File: config.mk
export PLATFORM = ihp-sg13g2
export DESIGN_NAME = lcd_scan
export DESIGN_NICKNAME = d
export VERILOG_FILES = /design/src/rtl/lcd_scan.sv
export SDC_FILE = /design/constraint.sdc
export NUM_CORES = 1
export LEC_CHECK = 0
export BUFFER_PORTS_ARGS = -buffer_cell sg13g2_buf_2
export CORE_MARGIN = 24
export CORE_UTILIZATION = 30
export CTS_CLUSTER_SIZE = 5
export DETAILED_ROUTE_END_ITERATION = 8
export SLEW_MARGIN = 20
export SYNTH_ARGS = -nofsm -noshare
export SYNTH_HDL_FRONTEND = slang
export SYNTH_SLANG_ARGS = --single-unit
File: constraint.sdc
create_clock -name mck -period 2.1 [get_ports mck]
set_clock_uncertainty 0.15 [all_clocks]
set_input_delay 0.63 -clock mck [delete_from_list [all_inputs] [get_ports mck]]
set_output_delay 0.63 -clock mck [all_outputs]
set_load 0.01 [all_outputs]
File: src/rtl/lcd_scan.sv
// VGA 640x480 scan-out of the 640x64 Z88 bitmap held in VRAM, line-quadrupled
// into a vertically centred 640x256 window with a border colour around it.
module lcd_scan #(
   parameter int          H_ACTIVE     = 640,
   parameter int          H_TOTAL      = 800,
   parameter int          H_SYNC_START = 656,
   parameter int          H_SYNC_END   = 752,
   parameter int          V_ACTIVE     = 480,
   parameter int          V_TOTAL      = 525,
   parameter int          V_SYNC_START = 490,
   parameter int          V_SYNC_END   = 492,
   parameter int          Y_START      = 112,
   parameter logic [11:0] COL_ON       = 12'h114,
   parameter logic [11:0] COL_OFF      = 12'hBCA,
   parameter logic [11:0] COL_BORDER   = 12'h333
) (
   input  logic        mck,
   input  logic        rin,
   input  logic        pix_ce,
   output logic [13:0] vram_ra,
   output logic        vram_re,
   input  logic [3:0]  vram_di,
   output logic        hsync,
   output logic        vsync,
   output logic        de,
   output logic [11:0] rgb,
   output logic        frame_start
);

   localparam logic [9:0] HA   = 10'(H_ACTIVE);
   localparam logic [9:0] HA4  = 10'(H_ACTIVE - 4);
   localparam logic [9:0] HT1  = 10'(H_TOTAL - 1);
   localparam logic [9:0] HT3  = 10'(H_TOTAL - 3);
   localparam logic [9:0] HSS  = 10'(H_SYNC_START);
   localparam logic [9:0] HSE  = 10'(H_SYNC_END);
   localparam logic [9:0] VA   = 10'(V_ACTIVE);
   localparam logic [9:0] VT1  = 10'(V_TOTAL - 1);
   localparam logic [9:0] VSS  = 10'(V_SYNC_START);
   localparam logic [9:0] VSE  = 10'(V_SYNC_END);
   localparam logic [9:0] Y0   = 10'(Y_START);
   localparam logic [9:0] YEND = 10'(Y_START + 256);

   logic [9:0]  r_hcnt;
   logic [9:0]  r_vcnt;
   logic [3:0]  r_shift;
   logic        r_rd_pend;
   logic [13:0] r_ra;
   logic        r_re;
   logic        r_hsync;
   logic        r_vsync;
   logic        r_de;
   logic [11:0] r_rgb;
   logic        r_fs;

   logic        w_h_last;
   logic        w_v_last;
   logic [9:0]  w_nv;
   logic        w_cur_win;
   logic        w_nxt_win;
   logic [5:0]  w_cur_row;
   logic [5:0]  w_nxt_row;
   logic        w_pf_slot;
   logic        w_pf_cur;
   logic        w_pf_nxt;
   logic [13:0] w_pf_addr;
   logic        w_pix_bit;
   logic        w_de;
   logic [11:0] w_rgb;

   always_comb begin
      w_h_last  = (r_hcnt == HT1);
      w_v_last  = (r_vcnt == VT1);
      w_nv      = w_v_last ? 10'd0 : r_vcnt + 10'd1;
      w_cur_win = (r_vcnt >= Y0) && (r_vcnt < YEND);
      w_nxt_win = (w_nv >= Y0) && (w_nv < YEND);
      w_cur_row = 6'((r_vcnt - Y0) >> 2);
      w_nxt_row = 6'((w_nv - Y0) >> 2);
      // The slot at hcnt[1:0]=01 fetches the nibble shown from the next 4-pixel
      // group on; the hcnt=H_TOTAL-3 slot primes nibble 0 of the following line.
      w_pf_slot = (r_hcnt[1:0] == 2'b01);
      w_pf_cur  = w_pf_slot && (r_hcnt < HA4) && w_cur_win;
      w_pf_nxt  = w_pf_slot && (r_hcnt == HT3) && w_nxt_win;
      w_pf_addr = w_pf_cur ? {w_cur_row, r_hcnt[9:2] + 8'd1} : {w_nxt_row, 8'd0};
      w_pix_bit = r_shift[~r_hcnt[1:0]];
      w_de      = (r_hcnt < HA) && (r_vcnt < VA);
      w_rgb     = 12'd0;
      if (w_de) begin
         if (!w_cur_win)     w_rgb = COL_BORDER;
         else if (w_pix_bit) w_rgb = COL_ON;
         else                w_rgb = COL_OFF;
      end
   end

   always_ff @(posedge mck) begin
      if (rin) begin
         r_hcnt    <= 10'd0;
         r_vcnt    <= 10'd0;
         r_shift   <= 4'd0;
         r_rd_pend <= 1'b0;
         r_ra      <= 14'd0;
         r_re      <= 1'b0;
         r_hsync   <= 1'b1;
         r_vsync   <= 1'b1;
         r_de      <= 1'b0;
         r_rgb     <= 12'd0;
         r_fs      <= 1'b0;
      end else begin
         r_fs <= 1'b0;
         if (pix_ce) begin
            r_hcnt <= w_h_last ? 10'd0 : r_hcnt + 10'd1;
            if (w_h_last) r_vcnt <= w_v_last ? 10'd0 : r_vcnt + 10'd1;

            if (w_pf_slot) begin
               r_re      <= w_pf_cur || w_pf_nxt;
               r_rd_pend <= w_pf_cur || w_pf_nxt;
               if (w_pf_cur || w_pf_nxt) r_ra <= w_pf_addr;
            end else begin
               r_re <= 1'b0;
            end

            if (r_hcnt[1:0] == 2'b11) r_shift <= r_rd_pend ? vram_di : 4'd0;

            r_hsync <= !((r_hcnt >= HSS) && (r_hcnt < HSE));
            r_vsync <= !((r_vcnt >= VSS) && (r_vcnt < VSE));
            r_de    <= w_de;
            r_rgb   <= w_rgb;
            r_fs    <= (r_hcnt == 10'd0) && (r_vcnt == 10'd0);
         end
      end
   end

   assign vram_ra     = r_ra;
   assign vram_re     = r_re;
   assign hsync       = r_hsync;
   assign vsync       = r_vsync;
   assign de          = r_de;
   assign rgb         = r_rgb;
   assign frame_start = r_fs;

endmodule

Word level (Yosys, flattened, before mapping)
Cells that the tools add are included.

Register bits: 56. Bits of input ports: 7. Output and inout bits: 31. Word-level logic and storage cells: 65.

Add/subtract/negate cells: 5. Magnitude comparators: 12. Equal/unequal tests: 5. Muxes and demuxes: 10. Bitwise operators: 2. Reductions and logical operators: 20.

Operators with widths (count): less-than comparator 10 x 9 -> 1 bit, second input constant (4); 2-to-1 mux 12 bit (3); == test 10 bit, second input constant (3); less-than comparator 10 bit, second input constant (3); adder 10 x 1 -> 10 bit, second input constant (2); greater-or-equal comparator 10 x 7 -> 1 bit, second input constant (2); zero test 10 bit (2); 2-to-1 mux 10 bit (2); subtractor 8 x 7 -> 8 bit, second input constant (2); 2-to-1 mux 14 bit (1); greater-or-equal comparator 10 bit, second input constant (1); greater-or-equal comparator 10 x 9 -> 1 bit, second input constant (1); logical AND 1 bit (10); adder 8 x 1 -> 8 bit, second input constant (1); AND reduction 2 bit (3); 2-to-1 mux 4 bit (1); less-than comparator 2 x 3 -> 1 bit, second input constant (1); AND reduction 3 bit (1); binary-select mux 1 bit (select 2 bit) (1); == test 2 x 1 -> 1 bit, second input constant (1); == test 2 bit, second input constant (1); zero test 1 bit (2); 2-to-1 mux 1 bit (2); NOT 2 bit (1); other kinds (3) (3).

Longest topological paths before layout
Gate-level depths: netlist of the first run.

Depth after elaboration: 7. Gate-level depth with buffers: 9. Gate-level depth less buffers: 6.

Worst setup path after synthesis of the first run
OpenSTA, ideal clock, no wires.

Path kind: input -> register. Start point: in pix_ce. End point: reg r_ra[11], in the netlist vram_ra[11]. Library setup time: 0.126 ns. Arrival: 1.564 ns. Slack: 0.260 ns. Cell stages on the path: 8. Path through: nand3b_1 or4_1 nor4_2 a22oi_1 buf_4 buf_8 nand3b_1 a21oi_1.

Word-level cells in the longest chain between the ends: 1.

Ends and longest elaborated chain: start: declaration (RTL line 19) `input logic pix_ce,`; AND reduction 3 bit (no line); end signal: assignment (RTL line 116) `if (w_pf_cur || w_pf_nxt) r_ra <= w_pf_addr;`; end: declaration (RTL line 47) `logic [13:0] r_ra;`.

Every way passes these cells. A chain may end at the register's enable or synchronous reset.

Worst setup path in the final report of the first run
Start point: reg r_vcnt[6]. End point: reg r_ra[5], in the netlist vram_ra[5].

Word-level cells in the longest chain between the ends: 7. Elaborated cells between the ends (all ways): 14. Those cells by class: add/sub: 1; order compare: 4; eq/ne: 1; mux: 2; reduce/logical: 6.

Ends and longest elaborated chain: start: declaration (RTL line 44) `logic [9:0] r_vcnt;`; start signal: assignment (RTL line 111) `if (w_h_last) r_vcnt <= w_v_last ? 10'd0 : r_vcnt + 10'd1;`; adder 10 x 1 -> 10 bit / == test 10 bit (equally long branches) (RTL line 73, 72); 2-to-1 mux 10 bit (RTL line 73) `w_nv = w_v_last ? 10'd0 : r_vcnt + 10'd1;`; greater-or-equal comparator 10 x 7 -> 1 bit / less-than comparator 10 x 9 -> 1 bit (equally long branches) (RTL line 75) `w_nxt_win = (w_nv >= Y0) && (w_nv < YEND);`; logical AND 1 bit (RTL line 75); logical AND 1 bit (RTL line 82) `w_pf_nxt = w_pf_slot && (r_hcnt == HT3) && w_nxt_win;`; logical OR 1 bit (RTL line 116); AND reduction 3 bit (no line).

Parallel ways exist; a longest one is shown, timed or not.

==> results.yml, run 1 <==
floorplanning:
  die_outline_area_um2: 30990
  std_cell_rows: 33
  nWellTaps: 0
  floorplan.die.height_um: 176.0
  die_w_um: 176.0
  start_util_pct: 30.88
  core_area_um2: 15930
  ios: 38
setup_path:
  worst_ep_arrival_time_ns: 1.75
  crit_chain: "nand3_1, a221oi_1, and3_2, a22oi_1, buf_1, nand3b_1, a21oi_1"
  critical-path-top-delay-family: "simple AND/OR/NAND/NOR gates"
  worst-path-stages: 7
  critical_path_source: "r_vcnt[6]"
  critPathMaxFanout: 8
  largest_stage_delay_worst_path_ns: 0.30
  worstSetupEndpoint: "vram_ra[5]"
  worst_ep_required_time_ns: 2.06
  timing.reg2reg.setup_slack_ns: 0.31
  worst_r2r_startpoint: "r_vcnt[6]"
  crit_slowest_cell: "a221oi_1"
  crit_path_start_kind: "flop"
  critPathBufInv: 1
  worst_r2r_endpoint: "vram_ra[5]"
  crit_type: "flop to flop"
  ff2ff_path_depth: 7
  worst_setup_path_end_kind: "flop"
clock_network:
  tritoncts: "done"
  hold_buffers: 0
  number_of_gates_given_a_new_drive_strength_after_cts: 0
  cts_inserted_buffers: 9
  cts_sinks: 49
  post_cts_setup_buffers: 0
  ctsRootBufferMaster: "buf_4"
  clk_path_buf_depth: 2
  clk_latency_ns: 0.24
  clock_tree.htree_level_count: 3
  worst_setup_hold_path_clk_slew_ns: 0.05
sta:
  slew_headroom_pct: 88.05
  drv_fanout: 0
  timing.final.ws_setup_ns: 0.3078
  totalNegativeSetupSlack_ns: 0
  fmaxAchievable_mhz: 558.0
  finalHoldWorstSlack_ns: 0.1495
  grt_setup_unrepaired: "no"
  post-route-min-period_ns: 1.792
  slew_violations: 0
  layout_worst_path_cycle_share_pct: 85.34
  actual_slew_at_the_worst_max_slew_pin_ns: 0.2997
  setup_viol_count_final: 0
  final_hold_viol_count: 0
global_route:
  grt_first_pass_wirelength_um: 14520
  global_route.overflow_total: 0
  groute.usage.overall_pct: 4.044
  grt_antenna_before_repair: 0
  grt_pass1_vias: 2330
  grt_start_max_net_pins: 9
placed_design:
  detailedPlacementHpwl_um: 7165
  buffer_ports.inserted: 36
  pre_cts_ws_ns: 0.09438
  place.gp.congestion: 0.5322
yosys:
  synthesis.area_um2: 4919
  yosys_warnings: 1
  postSynthRegisterBits: 49
  postSynthCellCount: 302
  syn_area_per_cell_um2: 16.29
  ys_types: 34
  seq_area_frac_synth_pct: 48.80
power:
  power.leakage_nw: 652.5
  power_density_nw_per_um2: 300.6
  worst_ir_drop_vdd_mv: 2.022
route:
  drt-wirelength-per-cell_um: 22.46
  routedLengthmetal2_um: 4630
  viasPerCell: 5.559
  post-route-drc-count: 0
  wl_metal3_um: 4221
  drt_wl_total_um: 8961
  drtPass1Iterations: 4
  vias: 2218
  drt.antenna.violating_nets: 0
  metal4WireLength_um: 109
  drt_first_iter_violations: 106
run_status:
  run_status: "complete, no violations"
cells_and_area:
  layout_common_cells: "dfrbpq_1 (49), tiehi (49), buf_2 (37), nand2_1 (36), nor2_1 (36)"
  antenna_cells: 0
  share_of_post_route_cells_with_drive_strength_above_1_pct: 12.53
  area_growth_syn_to_layout_pct: 15.38
  final_nets: 401
flow_run:
  maxCapViolations: 0
worst_hold_path:
  min-delay-path-class: "flop to flop"
final cells by class:
class,instances,area (um2)
clock inverter,7,38.10
tie,50,362.9
inverter,6,32.66
clock buffer,9,130.6
multi-input combinational,220,2223
sequential,49,2400
timing repair buffer,58,488.1
fill,1057,10250
through the flow:
step	power (mW)	cell area (um2)	instances	util, %
2_1_floorplan	1.324	5267	350	-
3_3_place_gp	1.343	5507	383	34.58
3_5_place_dp	1.343	5507	383	34.58
4_1_cts	1.719	5675	399	35.63
5_1_grt	1.763	5675	399	35.63
6_report	1.706	5675	399	35.63
logic make-up (layout without fill, tap and decap cells):
| group | Yosys count | count (layout) | synth area share [%] |
|---|---|---|---|
| buffers and inverters | 31 | 80 | 5.718 |
| AOI/OAI and AO/OA | 50 | 50 | 10.66 |
| muxes | 1 | 1 | 0.7747 |
| DFF | 49 | 49 | 48.80 |
| and+or+nand+nor | 146 | 146 | 26.97 |
| other | 2 | 50 | 0.2951 |
| xor gates and xnor gates | 23 | 23 | 6.787 |
worst min-delay path, stage by stage, from the launching register on:
cell and delay (ns):
dfrbpq_1 0.18, nand3b_1 0.05, o21ai_1 0.04
cells in the mapped netlist (all sizes together):
library cell / n / area (um2)
nand2: 36 / 261.3
nand3: 17 / 154.2
dfrbpq: 49 / 2400
or4: 4 / 58.06
nor2b: 4 / 39.92
buf: 25 / 248.6
xor2: 15 / 217.7
nor4: 5 / 76.20
a221oi: 3 / 43.55
nor2: 36 / 261.3
nand2b: 5 / 45.36
and4: 2 / 29.03
tiehi: 1 / 7.258
nand3b: 6 / 76.20
mux4: 1 / 38.10
or3: 1 / 12.70
o21ai: 11 / 99.79
and2: 7 / 63.50
inv: 6 / 32.66
nor3: 6 / 54.43
a21oi: 18 / 163.3
xnor2: 8 / 116.1
a21o: 12 / 152.4
and3: 7 / 88.91
or2: 2 / 18.14
a22oi: 6 / 65.09
tielo: 1 / 7.258
nand4: 8 / 87.09
power by group:
part	switching [mW]	internal, mW	total [mW]
Sequential	0.00701	1.26	1.27
Combinational	0.0363	0.0213	0.0576
Clock	0.211	0.168	0.380
flip-flops by register name (all words and copies together), names as in the netlist:
name and count:
frame_start 1, rgb 6, r_vcnt 10, r_hcnt 10, vram_re 1, vram_ra 14, r_rd_pend 1, vsync 1
r_shift 4, hsync 1
layer usage:
layer | global-route usage [%] | up-vias | share of wire, %
Metal5 | 0 | - | 0
Metal4 | 0 | 0 | 1.2
Metal3 | 6.697 | 16 | 47
Metal2 | 9.806 | 992 | 52
Metal1 | - | 1210 | -
worst min-delay path by stage:
| stage | from | end | slack (ns) | cells after the start |
|---|---|---|---|---|
| detailed placement | vram_ra[13] | vram_ra[13] | 0.14 | 2 |
| finish | vram_ra[13] | vram_ra[13] | 0.15 | 2 |
| global placement | r_shift[1] | r_shift[1] | 0.14 | 2 |
| CTS | vram_ra[13] | vram_ra[13] | 0.15 | 2 |
| floorplan | r_shift[1] | r_shift[1] | 0.12 | 2 |
| global route | r_shift[2] | r_shift[2] | 0.17 | 2 |
Note: power is estimated with default switching activity, not from simulation.
==> run 2: changes to the inputs <==
--- a/config.mk
+++ b/config.mk
@@ -10,6 +10,7 @@
 export CORE_UTILIZATION = 30
 export CTS_CLUSTER_SIZE = 5
 export DETAILED_ROUTE_END_ITERATION = 8
+export RECOVER_POWER = 25
 export SLEW_MARGIN = 20
 export SYNTH_ARGS = -nofsm -noshare
 export SYNTH_HDL_FRONTEND = slang
==> run 2 against run 1 <==
Net effect: die area stayed put; largest cell class unchanged; first-iteration DRC count up 2.8%; clock power hardly changed; global-route usage unchanged; via count increased by 0.54%; routed wire length is essentially flat; maximum frequency is essentially flat; highest routed layer unchanged; sequential share of layout area increased by 0.18 points; clock-buffer cell count is the same; worst hold slack got worse by 0.0018 ns; flip-flop and latch count unchanged; register-to-register slack hardly changed.
==> results.yml, run 2 (synthesis gave the netlist of run 1 again) <==
clock_network:
  tritoncts: "done"
  cts_inserted_buffers: 9
  cts_sinks: 49
  worst_setup_hold_path_clk_slew_ns: 0.05
  number_of_gates_given_a_new_drive_strength_after_cts: 0
  hold_buffers: 0
  clk_latency_ns: 0.24
  ctsRootBufferMaster: "buf_4"
  post_cts_setup_buffers: 0
  clk_path_buf_depth: 2
  clock_tree.htree_level_count: 3
placed_design:
  detailedPlacementHpwl_um: 7165
  post-place-cells: 383
  buffer_ports.inserted: 36
  place.gp.congestion: 0.5322
sta:
  fmaxAchievable_mhz: 557.4
  grt_setup_unrepaired: "no"
  totalNegativeSetupSlack_ns: 0
  post-route-min-period_ns: 1.794
  slew_headroom_pct: 88.16
  final_hold_viol_count: 0
  layout_worst_path_cycle_share_pct: 85.42
  drv_fanout: 0
  slew_violations: 0
  actual_slew_at_the_worst_max_slew_pin_ns: 0.2968
  setup_viol_count_final: 0
route:
  drt-wirelength-per-cell_um: 22.46
  drt.antenna.violating_nets: 0
  drt_first_iter_violations: 109
  post-route-drc-count: 0
  viasPerCell: 5.589
  vias: 2230
  drtPass1Iterations: 4
  drt_wl_total_um: 8963
cells_and_area:
  area_growth_syn_to_layout_pct: 14.90
  largest_register_ff_count: 14
  antenna_cells: 0
  layout_common_cells: "dfrbpq_1 (49), tiehi (49), nand2_1 (36), nor2_1 (36), buf_1 (34)"
  share_of_post_route_cells_with_drive_strength_above_1_pct: 9.273
  stdcell_count: 399
  final_nets: 401
global_route:
  grt_pass1_vias: 2330
  global_route.overflow_total: 0
  grt_start_max_net_pins: 9
  groute.usage.overall_pct: 4.044
  grt_antenna_before_repair: 0
  grt_first_pass_wirelength_um: 14520
setup_path:
  worst_ep_arrival_time_ns: 1.77
  largest_stage_delay_worst_path_ns: 0.24
  crit_slowest_cell: "or4_1"
  worst_ep_required_time_ns: 2.08
  crit_chain: "buf_1, nand3b_1, or4_1, nor4_2, a22oi_1, buf_1, nor2b_2, a21o_1"
  crit_top_cell: "buf_1"
  crit_type: "primary input to flop"
  worst_setup_path_end_kind: "flop"
  crit_path_start_kind: "primary input"
  critPathMaxFanout: 7
power:
  share_clk_of_total_power_pct: 22.3
  seq_power_share_pct: 74.4
  power.combinational.fraction_pct: 3.3
  worst_ir_drop_vdd_mv: 1.998
  p_switching_mw: 0.2547
  power_density_nw_per_um2: 301.8
  power.internal_mw: 1.450
  power.leakage_nw: 652.2
  fin_total_pwr_mw: 1.706
  netSwitchingFraction_pct: 14.93
floorplanning:
  floorplan.die.height_um: 176.0
  nWellTaps: 0
  ios: 38
  die_w_um: 176.0
  std_cell_rows: 33
  start_util_pct: 30.88
  die_outline_area_um2: 30990
  core_area_um2: 15930
run_status:
  run_status: "complete, no violations"
worst_hold_path:
  min-delay-path-class: "flop to flop"
flow_run:
  maxCapViolations: 0
==> run 2: cell types whose count changed in the layout (fill, tap and decap cells not counted) <==
cell,before,now
buf_1,21,34
buf_2,37,24
==> run 2: per-layer routing <==
| layer | routed length (um) | vias to the layer above | GRT usage [%] |
|---|---|---|---|
| Metal1 | - | 1209 | - |
| Metal2 | 4580 | 1000 | 9.806 |
| Metal3 | 4236 | 21 | 6.697 |
| Metal4 | 147 | 0 | 0 |
| Metal5 | 0 | - | 0 |
==> run 2: path summary, 6_finish.rpt <==
path / start / end / slack (ns) / cells after the start
min reg2reg: vram_ra[13] / vram_ra[13] / 0.15 / 2
min: vram_ra[13] / vram_ra[13] / 0.15 / 2
max: pix_ce / vram_ra[7] / 0.31 / 8
max reg2reg: r_vcnt[6] / vram_ra[7] / 0.31 / 7
==> run 2: power by group through the flow <==
stage	Sequential (mW)	Combinational [mW]	Clock, mW
finish	1.27	0.0567	0.380
global route	1.27	0.0638	0.431
CTS	1.27	0.0568	0.394
detailed placement	1.29	0.0566	0
global placement	1.29	0.0565	0
floorplan	1.29	0.0379	0
==> run 2: area by class of cell <==
| cell class | count | area [um2] |
|---|---|---|
| multi-input cells | 220 | 2223 |
| tie cells | 50 | 362.9 |
| fillers | 1062 | 10270 |
| inverters | 6 | 32.66 |
| repair buffers | 58 | 464.5 |
| flip-flops and latches | 49 | 2400 |
| clock inverters | 7 | 38.10 |
| clock buffers | 9 | 130.6 |
==> run 2: worst max-delay path: cells and delay by family <==
kind            cells  cell delay (ns)
buf+inv             2             0.21
simple gates        4             0.65
compound gates      2             0.29
==> run 2: metrics by stage <==
step                      util [%]  cell area [um2]  worst slack [ns]  hold slack (ns)
after detailed placement     34.58             5507           0.09438           0.1386
after global routing         35.49             5652            0.1706           0.1693
after floorplan                  -             5267            0.2599           0.1227
final                        35.49             5652            0.3061           0.1476
after global placement       34.58             5507            0.1126           0.1382
after CTS                    35.63             5675            0.3003           0.1538
